### config.mk
export PLATFORM = asap7
export DESIGN_NAME = fetch_queue
export DESIGN_NICKNAME = d
export VERILOG_FILES = /design/src/rtl/fetch_pkg.sv /design/src/rtl/fetch_fifo.sv /design/src/rtl/fetch_queue.sv
export SDC_FILE = /design/constraint.sdc
export NUM_CORES = 1
export LEC_CHECK = 0
export ABC_AREA = 0
export BUFFER_PORTS_ARGS = -buffer_cell BUFx4_ASAP7_75t_R
export CAP_MARGIN = 20
export CORE_ASPECT_RATIO = 1.1
export CORE_MARGIN = 2
export CORE_UTILIZATION = 62
export CORNER = BC
export CTS_BUF_LIST = BUFx8_ASAP7_75t_R
export CTS_CLUSTER_DIAMETER = 30
export DETAILED_ROUTE_END_ITERATION = 12
export GPL_TIMING_DRIVEN = 1
export PLACE_DENSITY = 0.83
export RECOVER_POWER = 50
export SYNTH_ARGS = -nofsm -noshare
export SYNTH_HDL_FRONTEND = slang
export SYNTH_SLANG_ARGS = --single-unit
### constraint.sdc
# times in ps, capacitances in fF
create_clock -name clk -period 320 [get_ports clk]
set_clock_uncertainty 15 [all_clocks]
set_input_delay 0 -clock clk [delete_from_list [all_inputs] [get_ports clk]]
set_output_delay 0 -clock clk [all_outputs]
set_load 0.5 [all_outputs]
### src/rtl/fetch_pkg.sv
// rtl/fetch_pkg.sv - shared defaults and entry type for the instruction fetch front end
//
// Holds the default address/instruction widths, the default reset PC, the
// instruction size in bytes and the packed {instr, pc} entry used by the FIFO.
package fetch_pkg;

  localparam int DEFAULT_ADDR_WIDTH  = 64;
  localparam int DEFAULT_INSTR_WIDTH = 32;
  localparam logic [DEFAULT_ADDR_WIDTH-1:0] DEFAULT_RESET_PC = '0;
  localparam int INSTR_BYTES = 4;

  typedef struct packed {
    logic [DEFAULT_INSTR_WIDTH-1:0] instr;
    logic [DEFAULT_ADDR_WIDTH-1:0]  pc;
  } fetch_entry_t;

endpackage

### src/rtl/fetch_fifo.sv
// rtl/fetch_fifo.sv - small synchronous FIFO with flush, used for fetched words and PC tags
//
// Ports:
//   clk, resetN        clock, asynchronous active-low reset
//   i_push, i_data     write one entry
//   i_pop              remove the head entry (ignored when empty)
//   i_flush            drop every entry; dominates push and pop
//   o_data             head entry (stale when empty)
//   o_full, o_empty    status
//   o_count            number of valid entries, 0..DEPTH
module fetch_fifo
  import fetch_pkg::*;
#(
  parameter int  DEPTH = 4,
  parameter type T     = fetch_entry_t
) (
  input  logic                     clk,
  input  logic                     resetN,
  input  logic                     i_push,
  input  T                         i_data,
  input  logic                     i_pop,
  input  logic                     i_flush,
  output T                         o_data,
  output logic                     o_full,
  output logic                     o_empty,
  output logic [$clog2(DEPTH):0]   o_count
);

  localparam int AW = $clog2(DEPTH);
  localparam int CW = AW + 1;

  T               r_mem [DEPTH];
  logic [AW-1:0]  r_rd_ptr;
  logic [AW-1:0]  r_wr_ptr;
  logic [CW-1:0]  r_count;
  logic           w_do_push;
  logic           w_do_pop;

  assign o_full    = (r_count == CW'(DEPTH));
  assign o_empty   = (r_count == '0);
  assign w_do_pop  = i_pop && !o_empty;
  // A simultaneous pop frees the slot, so a push into a full FIFO is legal then.
  assign w_do_push = i_push && (!o_full || w_do_pop);

  always_ff @(posedge clk or negedge resetN) begin
    if (!resetN) begin
      r_rd_ptr <= '0;
      r_wr_ptr <= '0;
      r_count  <= '0;
    end else if (i_flush) begin
      r_rd_ptr <= '0;
      r_wr_ptr <= '0;
      r_count  <= '0;
    end else begin
      if (w_do_push) r_wr_ptr <= r_wr_ptr + 1'b1;
      if (w_do_pop)  r_rd_ptr <= r_rd_ptr + 1'b1;
      r_count <= r_count + CW'(w_do_push) - CW'(w_do_pop);
    end
  end

  // Storage needs no reset: the empty flag qualifies every read.
  always_ff @(posedge clk) begin
    if (w_do_push && !i_flush) r_mem[r_wr_ptr] <= i_data;
  end

  assign o_data  = r_mem[r_rd_ptr];
  assign o_count = r_count;

  a_no_overflow: assert property (@(posedge clk) disable iff (!resetN)
    !(i_push && o_full && !i_pop && !i_flush));

endmodule

### src/rtl/fetch_queue.sv
// rtl/fetch_queue.sv - instruction fetch front end: PC, credit-limited requests, response FIFO, redirect flush
//
// Optional feature macro: FETCH_QUEUE_BYPASS_EN (same-cycle forwarding of a
// response to the output when the FIFO is empty).
//
// Ports:
//   clk, resetN                     clock, asynchronous active-low reset
//   imemReqValid/Ready/Addr         in-order fetch requests, 4-byte aligned
//   imemRespValid/Data              in-order instruction returns
//   redirectValid/redirectPc        branch redirect: flush and refetch
//   outValid/outReady/outInstr/outPc  instruction + PC to decode
//   occupancy                       valid FIFO entries
module fetch_queue
  import fetch_pkg::*;
#(
  parameter int ADDR_WIDTH  = DEFAULT_ADDR_WIDTH,
  parameter int INSTR_WIDTH = DEFAULT_INSTR_WIDTH,
  parameter int DEPTH       = 4,
  parameter logic [ADDR_WIDTH-1:0] RESET_PC = ADDR_WIDTH'(DEFAULT_RESET_PC)
) (
  input  logic                     clk,
  input  logic                     resetN,
  output logic                     imemReqValid,
  input  logic                     imemReqReady,
  output logic [ADDR_WIDTH-1:0]    imemReqAddr,
  input  logic                     imemRespValid,
  input  logic [INSTR_WIDTH-1:0]   imemRespData,
  input  logic                     redirectValid,
  input  logic [ADDR_WIDTH-1:0]    redirectPc,
  output logic                     outValid,
  input  logic                     outReady,
  output logic [INSTR_WIDTH-1:0]   outInstr,
  output logic [ADDR_WIDTH-1:0]    outPc,
  output logic [$clog2(DEPTH):0]   occupancy
);

  localparam int CW = $clog2(DEPTH) + 1;

  typedef struct packed {
    logic [INSTR_WIDTH-1:0] instr;
    logic [ADDR_WIDTH-1:0]  pc;
  } entry_t;

  logic [ADDR_WIDTH-1:0] r_fetch_pc;
  logic [CW-1:0]         r_outstanding;
  logic [CW-1:0]         r_discard;

  logic                  w_req_fire;
  logic                  w_resp_live;
  logic                  w_bypass;
  logic                  w_push;
  logic                  w_pop;
  logic                  w_fifo_empty;
  logic                  w_fifo_full;
  logic [CW-1:0]         w_count;
  entry_t                w_push_entry;
  entry_t                w_head;
  logic [ADDR_WIDTH-1:0] w_tag_pc;
  logic                  w_tag_empty;
  logic                  w_tag_full;
  logic [CW-1:0]         w_tag_count;
  logic [CW:0]           w_credit_used;
  logic [CW-1:0]         w_out_after_resp;

  // Every buffered word and every in-flight request (stale ones included)
  // holds a credit, which is what keeps the FIFO from ever overflowing.
  assign w_credit_used = {1'b0, w_count} + {1'b0, r_outstanding};
  assign imemReqValid  = resetN && !redirectValid && (w_credit_used < (CW+1)'(DEPTH));
  assign imemReqAddr   = r_fetch_pc;
  assign w_req_fire    = imemReqValid && imemReqReady;

  assign w_resp_live   = imemRespValid && (r_discard == '0) && !redirectValid;

`ifdef FETCH_QUEUE_BYPASS_EN
  assign w_bypass = w_resp_live && w_fifo_empty;
`else
  assign w_bypass = 1'b0;
`endif

  // A bypassed word taken by the consumer this cycle never enters the FIFO.
  assign w_push       = w_resp_live && !(w_bypass && outReady);
  assign w_push_entry = '{instr: imemRespData, pc: w_tag_pc};
  assign w_pop        = !w_fifo_empty && outReady;

  assign outValid  = !w_fifo_empty || w_bypass;
  assign occupancy = w_count;

  always_comb begin
    outInstr = '0;
    outPc    = '0;
    if (!w_fifo_empty) begin
      outInstr = w_head.instr;
      outPc    = w_head.pc;
    end else if (w_bypass) begin
      outInstr = imemRespData;
      outPc    = w_tag_pc;
    end
  end

  fetch_fifo #(
    .DEPTH (DEPTH),
    .T     (entry_t)
  ) u_data_fifo (
    .clk     (clk),
    .resetN  (resetN),
    .i_push  (w_push),
    .i_data  (w_push_entry),
    .i_pop   (w_pop),
    .i_flush (redirectValid),
    .o_data  (w_head),
    .o_full  (w_fifo_full),
    .o_empty (w_fifo_empty),
    .o_count (w_count)
  );

  // PCs of live in-flight requests, oldest first; discarded responses never pop it.
  fetch_fifo #(
    .DEPTH (DEPTH),
    .T     (logic [ADDR_WIDTH-1:0])
  ) u_tag_fifo (
    .clk     (clk),
    .resetN  (resetN),
    .i_push  (w_req_fire),
    .i_data  (r_fetch_pc),
    .i_pop   (w_resp_live),
    .i_flush (redirectValid),
    .o_data  (w_tag_pc),
    .o_full  (w_tag_full),
    .o_empty (w_tag_empty),
    .o_count (w_tag_count)
  );

  // No request issues in a redirect cycle, so only a response can change it then.
  assign w_out_after_resp = r_outstanding - CW'(imemRespValid);

  always_ff @(posedge clk or negedge resetN) begin
    if (!resetN) begin
      r_fetch_pc    <= RESET_PC;
      r_outstanding <= '0;
      r_discard     <= '0;
    end else if (redirectValid) begin
      r_fetch_pc    <= redirectPc & ~ADDR_WIDTH'(INSTR_BYTES - 1);
      r_outstanding <= w_out_after_resp;
      // Everything still in flight is now stale and must be thrown away.
      r_discard     <= w_out_after_resp;
    end else begin
      if (w_req_fire) r_fetch_pc <= r_fetch_pc + ADDR_WIDTH'(INSTR_BYTES);
      r_outstanding <= w_out_after_resp + CW'(w_req_fire);
      if (imemRespValid && (r_discard != '0)) r_discard <= r_discard - 1'b1;
    end
  end

  a_credit_cap: assert property (@(posedge clk) disable iff (!resetN)
    w_credit_used <= (CW+1)'(DEPTH));
  a_tag_present: assert property (@(posedge clk) disable iff (!resetN)
    !(w_resp_live && w_tag_empty));
  a_tag_room: assert property (@(posedge clk) disable iff (!resetN)
    !(w_req_fire && w_tag_full));
  a_tag_bound: assert property (@(posedge clk) disable iff (!resetN)
    w_tag_count <= r_outstanding);
  a_full_blocks: assert property (@(posedge clk) disable iff (!resetN)
    !(w_fifo_full && imemReqValid));

endmodule

### asap7_excerpts/config.mk
# Some lines of asap7/config.mk
# The design's config.mk overrides what is set with ?=.
export DONT_USE_CELLS          = *x1p*_ASAP7* *xp*_ASAP7*
export DONT_USE_CELLS          += SDF* ICG*
export IO_PLACER_H             ?= M4
export IO_PLACER_V             ?= M5
export PLACE_DENSITY ?= 0.60
export MIN_ROUTING_LAYER       ?= M2
export MIN_CLK_ROUTING_LAYER   ?= M4
export MAX_ROUTING_LAYER       ?= M7
### asap7_excerpts/tech.lef
# Some lines of asap7/lef/asap7_tech_1x_201209.lef
LAYER M2
  TYPE ROUTING ;
  DIRECTION HORIZONTAL ;
  WIDTH 0.018 ;
  PITCH 0.045 0.036 ;
END M2
LAYER M3
  TYPE ROUTING ;
  DIRECTION VERTICAL ;
  PITCH 0.036 ;
  WIDTH 0.018 ;
END M3
LAYER M4
  TYPE ROUTING ;
  DIRECTION HORIZONTAL ;
  PITCH 0.048 ;
  WIDTH 0.024 ;
END M4
LAYER M5
  TYPE ROUTING ;
  DIRECTION VERTICAL ;
  PITCH 0.048 ;
  WIDTH 0.024 ;
END M5
LAYER M6
  TYPE ROUTING ;
  DIRECTION HORIZONTAL ;
  PITCH 0.064 ;
  WIDTH 0.032 ;
END M6
LAYER M7
  TYPE ROUTING ;
  DIRECTION VERTICAL ;
  PITCH 0.064 ;
  WIDTH 0.032 ;
  TYPE ROUTING ;
  DIRECTION VERTICAL ;
END M7
# Some lines of asap7/lef/asap7sc7p5t_28_R_1x_220121a.lef
SITE asap7sc7p5t
  CLASS CORE ;
  SIZE 0.054 BY 0.270 ;
END asap7sc7p5t
### asap7_excerpts/setRC.tcl
# Some lines of asap7/setRC.tcl
# kohm/um and fF/um, for estimates until the routed wires are extracted.
set_layer_rc -layer M2 -resistance 4.62311E-02 -capacitance 1.84542E-01
set_layer_rc -layer M3 -resistance 3.63251E-02 -capacitance 1.53955E-01
set_layer_rc -layer M4 -resistance 2.03083E-02 -capacitance 1.89434E-01
set_layer_rc -layer M5 -resistance 1.93005E-02 -capacitance 1.71593E-01
set_layer_rc -layer M6 -resistance 1.18619E-02 -capacitance 1.76146E-01
set_layer_rc -layer M7 -resistance 1.25311E-02 -capacitance 1.47030E-01
set_wire_rc -signal -resistance 3.23151E-02 -capacitance 1.73323E-01
set_wire_rc -clock -resistance 5.13971E-02 -capacitance 1.44549E-01
### asap7_excerpts/cells.lib
/* Excerpt of the cell library that the flow read, with its values unchanged. Cells: for some kinds
   of gate, the type with the most instances after synthesis. It also covers part of the worst setup
   path after synthesis. Some of that path's arcs have their delay table, in full. The other tables
   are samples, cut to their first index points. All files have the units and conditions of the
   first. Other cells, attributes and tables are omitted. */
/* asap7/lib/NLDM/asap7sc7p5t_AO_RVT_FF_nldm_211120.lib.gz */
library (asap7sc7p5t_AO_RVT_FF_nldm_211120) {
  delay_model : table_lookup;
  capacitive_load_unit (1,ff);
  leakage_power_unit : "1pW";
  time_unit : "1ps";
  voltage_unit : "1V";
  nom_temperature : 0;
  nom_voltage : 0.77;
  operating_conditions (PVT_0P77V_0C) {
    process : 1;
    temperature : 0;
    voltage : 0.77;
  }
  cell (AO21x1_ASAP7_75t_R) {
    area : 0.08748;
    leakage_power () {
      value : 82.0151;
    }
    pin (Y) {
      direction : output;
      function : "(A1 * A2) + (B)";
      max_capacitance : 46.08;
    }
    pin (A1) {
      direction : input;
      capacitance : 0.620008;
    }
    pin (A2) {
      direction : input;
      capacitance : 0.634173;
    }
    pin (B) {
      direction : input;
      capacitance : 0.634463;
    }
  }
}
/* asap7/lib/NLDM/asap7sc7p5t_INVBUF_RVT_FF_nldm_220122.lib.gz */
library (asap7sc7p5t_INVBUF_RVT_FF_nldm_211120) {
  lu_table_template (delay_template_7x7_x1) {
    variable_1 : input_net_transition;
    variable_2 : total_output_net_capacitance;
  }
  cell (BUFx3_ASAP7_75t_R) {
    area : 0.08748;
    pin (Y) {
      direction : output;
      function : "A";
      max_capacitance : 92.16;
      timing () {
        related_pin : "A";
        timing_sense : positive_unate;
        timing_type : combinational;
        cell_fall (delay_template_7x7_x1) {
          index_1 ("5, 10, 20, 40, 80, 160, 320");
          index_2 ("1.44, 2.88, 5.76, 11.52, 23.04, 46.08, 92.16");
          values ( \
            "12.1753, 13.7857, 16.5021, 21.2998, 30.376, 48.2728, 83.9723", \
            "13.7892, 15.4008, 18.1104, 22.91, 31.9999, 49.9048, 85.5989", \
            "16.8735, 18.4813, 21.196, 26.0084, 35.091, 52.977, 88.6855", \
            "21.4569, 23.1935, 26.0286, 30.9357, 40.0614, 57.9568, 93.6266", \
            "27.9178, 29.7985, 32.795, 37.8172, 47.0131, 64.9496, 100.498", \
            "36.7644, 38.8452, 42.1467, 47.4446, 56.6964, 74.5096, 110.114", \
            "49.6091, 51.953, 55.6697, 61.3955, 71.0156, 88.8578, 124.479" \
          );
        }
      }
    }
    pin (A) {
      direction : input;
      capacitance : 0.693513;
    }
  }
  cell (INVx1_ASAP7_75t_R) {
    area : 0.04374;
    leakage_power () {
      value : 32.6162;
    }
    pin (Y) {
      direction : output;
      function : "!A";
      max_capacitance : 46.08;
    }
    pin (A) {
      direction : input;
      capacitance : 0.683716;
    }
  }
}
/* asap7/lib/NLDM/asap7sc7p5t_OA_RVT_FF_nldm_211120.lib.gz */
library (asap7sc7p5t_OA_RVT_FF_nldm_211120) {
  cell (OA21x2_ASAP7_75t_R) {
    area : 0.10206;
    leakage_power () {
      value : 118.393;
    }
    pin (Y) {
      direction : output;
      function : "(A1 * B) + (A2 * B)";
      max_capacitance : 92.16;
    }
    pin (A1) {
      direction : input;
      capacitance : 0.618357;
    }
    pin (A2) {
      direction : input;
      capacitance : 0.64849;
    }
    pin (B) {
      direction : input;
      capacitance : 0.636321;
    }
  }
}
/* asap7/lib/NLDM/asap7sc7p5t_SIMPLE_RVT_FF_nldm_211120.lib.gz */
library (asap7sc7p5t_SIMPLE_RVT_FF_nldm_250407) {
  lu_table_template (delay_template_7x7) {
    variable_1 : input_net_transition;
    variable_2 : total_output_net_capacitance;
  }
  cell (NAND2x1_ASAP7_75t_R) {
    area : 0.08748;
    cell_leakage_power : 73.0228;
    leakage_power () {
      value : 73.0228;
    }
    pin (Y) {
      direction : output;
      function : "(!A) + (!B)";
      max_capacitance : 46.08;
    }
    pin (A) {
      direction : input;
      capacitance : 1.07898;
    }
    pin (B) {
      direction : input;
      capacitance : 1.08055;
    }
  }
  cell (OR4x2_ASAP7_75t_R) {
    area : 0.11664;
    pin (Y) {
      direction : output;
      function : "(A) + (B) + (C) + (D)";
      max_capacitance : 92.16;
      timing () {
        related_pin : "B";
        timing_sense : positive_unate;
        timing_type : combinational;
        cell_fall (delay_template_7x7) {
          index_1 ("5, 10, 20, 40, 80, 160, 320");
          index_2 ("1.44, 2.88, 5.76, 11.52, 23.04, 46.08, 92.16");
          values ( \
            "29.8717, 33.1507, 38.3997, 46.9631, 61.7912, 89.2768, 142.968", \
            "30.8259, 34.1029, 39.3493, 47.9398, 62.7563, 90.2492, 143.932", \
            "32.9434, 36.2135, 41.4584, 50.0531, 64.878, 92.3593, 146.064", \
            "37.3771, 40.6596, 45.8911, 54.5205, 69.3496, 96.8391, 150.498", \
            "44.4799, 47.8801, 53.2879, 62.0729, 77.0979, 104.695, 158.35", \
            "56.2807, 59.8286, 65.4319, 74.3739, 89.5481, 117.317, 171.186", \
            "75.3103, 79.1121, 85.0391, 94.3249, 109.75, 137.565, 191.492" \
          );
        }
      }
    }
    pin (A) {
      direction : input;
      capacitance : 0.656953;
    }
    pin (B) {
      direction : input;
      capacitance : 0.61397;
    }
    pin (C) {
      direction : input;
      capacitance : 0.611683;
    }
    pin (D) {
      direction : input;
      capacitance : 0.629715;
    }
  }
}
/* asap7/lib/NLDM/asap7sc7p5t_SEQ_RVT_FF_nldm_220123.lib */
library (asap7sc7p5t_SEQ_RVT_FF_nldm_220123) {
  power_lut_template (passive_power_template_7x1) {
    variable_1 : input_transition_time;
  }
  cell (DFFHQNx1_ASAP7_75t_R) {
    area : 0.2916;
    leakage_power () {
      value : 150.698;
    }
    pin (QN) {
      direction : output;
      function : "IQN";
      max_capacitance : 46.08;
    }
    pin (CLK) {
      direction : input;
      capacitance : 0.52201;
      internal_power () {
        when : "(!D * !QN)";
        fall_power (passive_power_template_7x1) {
          index_1 ("5, 10, 20");
          values ( \
            "0.729938, 0.724046, 0.718802" \
          );
        }
      }
    }
    pin (D) {
      direction : input;
      capacitance : 0.62135;
    }
    ff (IQN,IQNN) {
      clocked_on : "CLK";
      next_state : "!D";
    }
  }
}
Word-level counts from Yosys, hierarchy flattened
Memories as Yosys holds them, arrays and structs flattened.
Index checks and enable logic that the tools add are counted.
- flip-flop bits (word level): 84
- memory bits (writable): 640
- input bits: 102
- output and inout bits: 165
- word-level logic and storage cells: 78
- memories: 2
- memory list (memory ; words ; bits a word ; rd ports ; clocked after memory_dff ; write ports ; line ; RTL):
    u_data_fifo.r_mem ; 4 ; 96 ; 1 ; 0 ; 1 ; fetch_fifo.sv:32 ; T r_mem [DEPTH];
    u_tag_fifo.r_mem ; 4 ; 64 ; 1 ; 0 ; 1 ; fetch_fifo.sv:32 ;
- add/sub/neg operators: 13
- order comparisons: 1
- equality and inequality tests: 2
- mux-type cells: 21
- reductions and logical operators: 30
- operators with widths (cell ; count):
    64-bit 2-to-1 mux ; 3
    64-bit by 3-bit adder with 64-bit output (second input constant) ; 1
    32-bit 2-to-1 mux ; 1
    2-bit 2-to-1 mux ; 8
    3-bit 2-to-1 mux ; 5
    1-bit logical AND ; 13
    2-bit nonzero test ; 6
    3-bit by 1-bit adder with 3-bit output ; 3
    3-bit logical NOT ; 3
    3-bit by 1-bit subtractor with 3-bit output ; 3
    2-bit by 1-bit adder with 2-bit output (second input constant) ; 4
    3-bit == test (second input constant) ; 2
    1-bit logical NOT ; 5
    3-bit by 3-bit adder with 4-bit output ; 1
    4-bit by 3-bit less-than comparator with 1-bit output (second input constant) ; 1
    1-bit 2-to-1 mux ; 4
    3-bit nonzero test ; 1
    3-bit by 1-bit subtractor with 3-bit output (second input constant) ; 1
    1-bit logical OR ; 2

Depth between registers and ports, before layout
- word-level depth: 9
- depth in mapped cells: 10
- depth with buffers taken out: 9

Modules after synthesis
From an unflattened synthesis, not the netlist that was laid out.
- cell total of the unflattened synthesis: 4351
- area, all modules: 529.677 µm²
- by module, submodules not included (module ; times used ; cells each ; area an instance (µm²) ; sequential area each (µm²)):
    fetch_fifo at u_data_fifo ; 1 ; 2261 ; 271.042 ; 114.628
    fetch_fifo at u_tag_fifo ; 1 ; 1455 ; 181.550 ; 77.303
    fetch_queue ; 1 ; 635 ; 77.084 ; 25.777

Worst setup path before layout
OpenSTA, ideal clock, no wires.
- kind: reg2reg
- start: register r_fetch_pc[2] (netlist: imemReqAddr[2])
- end: register r_fetch_pc[50] (netlist: imemReqAddr[50])
- setup time: 14.8 ps
- arrival: 248.8 ps
- required time: 290.2 ps
- slack: 41.3 ps
- cell stages (with the launch flop): 9
- buffers on the path: 2
- period minus slack after synthesis: 278.7 ps
- path through: DFFASRHQNx1 OR3x1 BUFx3 OR4x1 OR4x2 BUFx6f NOR2x2 AND5x1 AO221x2
- longest elaborated chain between the ends: 3
- ends and longest elaborated chain (element ; line ; RTL):
    start, declared ; fetch_queue.sv:44 ; logic [ADDR_WIDTH-1:0] r_fetch_pc;
    start signal, assigned ; fetch_queue.sv:142 ; r_fetch_pc <= redirectPc & ~ADDR_WIDTH'(INSTR_BYTES - 1);
    start signal, assigned ; fetch_queue.sv:147 ; if (w_req_fire) r_fetch_pc <= r_fetch_pc + ADDR_WIDTH'(INSTR_BYTES);
    64-bit by 3-bit adder with 64-bit output ; fetch_queue.sv:147 ;
    64-bit 2-to-1 mux ; fetch_queue.sv:147 ;
    64-bit 2-to-1 mux ; fetch_queue.sv:141 ; end else if (redirectValid) begin
Every way passes these cells. The select of a mux whose other input is x is not followed.
A chain may end at the register's enable or synchronous reset.

Final worst setup path
- start: register r_fetch_pc[10] (netlist: imemReqAddr[10])
- end: register r_fetch_pc[62] (netlist: imemReqAddr[62])
The elaborated chain is that of the path after synthesis.

The excerpt's cells in the synthesized netlist
- cells by type (library cell ; count ; area of all instances (µm²)):
    NAND2x1 ; 641 ; 56.075
    DFFHQNx1 ; 624 ; 181.958
    OA21x2 ; 617 ; 62.971
    INVx1 ; 412 ; 18.021
    AO21x1 ; 246 ; 21.520
    BUFx3 ; 44 ; 3.849
    OR4x2 ; 1 ; 0.117
    other types (34) ; 1282 ; 152.055
    total ; 3867 ; 496.566

Slew, load and delay along the worst setup path after synthesis
OpenSTA, ideal clock, no wires.
- kind: reg2reg
- launch clock arrival: 0.0 ps
- arcs (library cell ; pins ; edges ; input transition (ps) ; load (fF) ; arc delay (ps)):
    DFFASRHQNx1 ; CLK -> QN ; rise -> fall ; 0.0 ; 4.12 ; 49.4
    OR3x1 ; A -> Y ; fall -> fall ; 32.7 ; 0.69 ; 24.8
    BUFx3 ; A -> Y ; fall -> fall ; 9.0 ; 6.98 ; 18.8
    OR4x1 ; C -> Y ; fall -> fall ; 14.7 ; 3.47 ; 35.9
    OR4x2 ; B -> Y ; fall -> fall ; 23.8 ; 4.92 ; 40.8
    BUFx6f ; A -> Y ; fall -> fall ; 21.2 ; 8.54 ; 19.7
    NOR2x2 ; A -> Y ; fall -> rise ; 11.0 ; 1.71 ; 8.6
    AND5x1 ; E -> Y ; rise -> rise ; 12.3 ; 0.57 ; 29.8
    AO221x2 ; B1 -> Y ; rise -> rise ; 11.9 ; 0.62 ; 21.1
- arrival: 248.8 ps
- required time: 290.2 ps
- slack: 41.3 ps

==> results.md <==
- Switching part of the total power: just under 30%
- Floorplan row count: approximately 110
- Worst IR drop on VDD: about 12000 uV
- Residual antenna-violating net count after detailed routing: 0
- Final worst-path cycle share: 101.2%
- Number of buffers created by CTS: 79
- Net switching power: roughly 3.6 mW
- Antenna diodes: 0
- Outcome: complete, but fails checks
- Detail-routed net length per standard cell: approximately 2.3 um
- Most common cell after layout, fill and taps aside: BUFx2
- 1st-pass router iterations: 4
- Die outline height: approximately 34 um
- Number of I/O pins: 267
- Number of global-route vias before repair: about 34000
- Number of synthesized register bits: slightly above 700
- Critical Path Most Common Cell: BUFx2
- Warnings from Yosys: 1
- TritonCTS clock tree: done
- Class of the tightest hold or removal check: primary input to register
- Total Die Area: about 1000 sq um
- Finish-stage setup viols: 2
- Max Buffers Root-to-Sink: 3
- Later-pin clock latency in the skew report: roughly 70 ps
- Power after layout: 12.20 mW
- Remaining routing DRC violations: 0
- Most frequent cells in the layout: 677 x BUFx2, 640 x NAND2x1, 624 x DFFHQNx1, 617 x OA21x2, 447 x INVx1
- Part of the total power dissipated in the clock network: between 20% and 30%
- X dimension of the die: ~31 um
- Effective utilization at floorplan: about 63%
- Internal cell power: 8.597 mW
- Placed wire-length estimate: 7063 um
- Min Clock Period, post-route: around 320 ps
- Fraction of the yosys area taken by sequential cells: a little over two fifths
- Post-synthesis async set-or-reset flop share: 11.61%
- H-tree Lvls: 3
- Root cell of the clock tree: BUFx8
- Cells along the critical path: OR5x1 -> OR4x1 -> OR4x2 -> BUFx3 -> NOR2x1 -> AO32x1 -> BUFx2 -> AO21x1 -> BUFx2
- Cell with the largest stage delay on the worst path: DFFASRHQNx1
- Number of instances in the synthesized netlist: between 3000 and 4000
- MaxCap Viol Count: 0
- Largest stage delay on the critical path: 58 ps
- Total of buffers placed on input and output ports: 260
- Worst Tran Pin Value: about 220 ps
- Number of distinct library cell variants in the gate-level netlist after synthesis: around 40
- Count of final max-slew check failures: 0
- Setup Total Neg Slack: -5.411 ps
- Synth Cell Area: 496.6 sq um
- Initial drt markers: 867
- Sort of element at the start of the critical path: register
- RSZ-0062 raised after global routing: no
- Clock transition at the registers of the reported paths: 12 ps
- Post-route setup slack: -3.879 ps
- Violations in the final reports: setup timing
- Remaining max-slew budget at the tightest pin: ~33%
- Largest driver fanout on the critical path: 10
- Worst path arrival time: around 370 ps
- Leakage power: ~400 nW
- Count of vias placed by the detailed router: ~38000
- Final standard cell count with taps included and fillers excluded: 5065
- Global-route wire length before repair: roughly 18000 um
- Power density cells: just over 20000 nW/um^2
- Worst Setup End Kind: register
- Number of sinks driven by the clock tree: slightly above 700
- Post-synthesis to final-layout area growth: 18.23%
- Count of endpoints failing hold in the final timing report: 0
- Global placement routability congestion: around 0.57
- Total wirelength of the detailed-routed design: 11680 um
- Power share of the combinational group: between 40% and 50%
- Post-synthesis area per instance: about 0.13 sq um
- Critical Setup Path Class: register to register
- Core box area: around 800 sq um
- Part of the power in registers: between 30% and 40%
- Data required time of the worst path: about 360 ps
- Combined global-route utilization of all metal layers: around an eighth
- Share of cells above drive strength 1: approximately 47%
- Placement Setup Slack: between 15 and 20 ps
- Synth Flop Type: DFFHQNx1
- Routed via count divided by cell count: 7.529
- Count of placed standard cells including taps: around 4300
- Leftover overflow at the end of global routing: 0
- Post-route worst hold slack: ~5.7 ps
- Maximum number of pins on one net before global-route repair: between 100 and 150
- Highest achievable clock rate: a little over 3000 MHz
- Layout Nets: a little under 5000
[flip-flops by register name (all words and copies together) (netlist names)]
| register | flops |
|---|---|
| r_discard | 3 |
| u_tag_fifo.o_count | 3 |
| u_tag_fifo.r_rd_ptr | 2 |
| u_tag_fifo.r_wr_ptr | 2 |
| u_tag_fifo.r_mem | 248 |
| imemReqAddr | 62 |
| u_data_fifo.r_wr_ptr | 2 |
| u_data_fifo.r_rd_ptr | 2 |
| u_data_fifo.o_count | 3 |
| r_outstanding | 3 |
| u_data_fifo.r_mem | 376 |
[area by class of cell]
class,count,area [sq um]
inverter,413,18.09
tap,273,7.961
multi-input combinational,2437,240.4
clock inverter,44,2.100
tie,86,3.762
sequential,706,213.0
fill,3620,204.4
clock buffer,95,16.62
timing repair buffer,1011,85.10
[worst paths after layout]
kind	start	to	slack, ps	depth (start not counted)
worst max-delay path	imemReqAddr[10]	imemReqAddr[62]	-4	9
worst min-delay path	redirectPc[29]	imemReqAddr[29]	6	8
worst max register to register	imemReqAddr[10]	imemReqAddr[62]	-4	9
worst min register to register	u_data_fifo.r_mem[2][50]	u_data_fifo.r_mem[2][50]	21	1
max in group asynchronous	resetN	imemReqAddr[48]	211	7
min in group asynchronous	resetN	imemReqAddr[19]	15	7
[metrics by stage]
stage | utilization, % | area (sq um)
finish | 74.18 | 587.1
global route | 74.18 | 587.1
CTS | 74.35 | 588.4
detailed placement | 66.16 | 523.6
global placement | 66.16 | 523.6
floorplan | - | 500.2
[worst max-delay path, delay by kind of cell, from the launching register on]
family | cells | cell delay [ps]
AO/OA/AOI/OAI | 2 | 31
AND/OR/NAND/NOR | 4 | 140
buffers and inverters | 3 | 56
flip-flops | 1 | 58
[synth_stat cells, types with 2 or more instances]
cell	n	area share [%]
OR4x1	39	0.80
XNOR2x2	15	0.48
FAx1	2	0.082
BUFx6f	21	0.62
INVx1	412	3.6
BUFx3	44	0.78
NOR3x1	6	0.19
OAI21x1	8	0.19
DFFASRHQNx1	82	6.3
AOI21x1	129	3.0
AO221x1	20	0.59
OR3x1	43	0.76
AND5x1	4	0.094
NAND2x1	641	11
DFFHQNx1	624	37
AO21x1	246	4.3
OA21x2	617	13
AOI211x1	3	0.11
AOI22x1	3	0.088
AO22x1	7	0.18
OA211x2	258	6.1
AND3x1	15	0.26
BUFx12f	3	0.16
AO222x2	3	0.11
OR5x1	15	0.35
AND2x2	210	3.7
NOR2x1	89	1.6
OR2x2	26	0.46
AO32x1	22	0.52
BUFx2	239	3.5
AND4x1	10	0.21
BUFx4f	2	0.047
[cell families (layout without fill, tap and decap cells)]
kind of cell | after synthesis | in the layout | synth area share [%]
compound gates | 1318 | 1318 | 27.96
xor+xnor | 16 | 16 | 0.5168
fa+ha+maj | 2 | 2 | 0.08221
buf+inv | 722 | 1563 | 8.747
flops | 706 | 706 | 42.90
other cells | 2 | 86 | 0.01762
simple gates | 1101 | 1101 | 19.77
[power groups by stage]
stage	combinational, mW	clock (mW)	sequential, mW
2_1_floorplan	3.34	0	4.81
3_3_place_gp	4.55	0	4.86
3_5_place_dp	4.58	0	4.86
4_1_cts	4.85	2.55	4.76
5_1_grt	5.08	2.66	4.79
6_report	4.88	2.56	4.76
[repair_timing]
action / 4_1_cts / 5_1_grt
resized for setup: 0 / 0
setup buffers: 0 / 8
endpoints found under the hold margin: 252 / 0
setup endpoints to repair: 0 / 4
hold buffers: 632 / 0
[metal layers]
metal  global-route usage, %  vias to the layer above  wire, um
M7                         0                        -         0
M6                         0                        0         4
M5                     3.526                        8       434
M4                     3.526                      385      1526
M3                     26.61                     2949      5702
M2                     29.41                    20310      4011
M1                         -                    14480         -
Power figures use the tool's default switching activity.
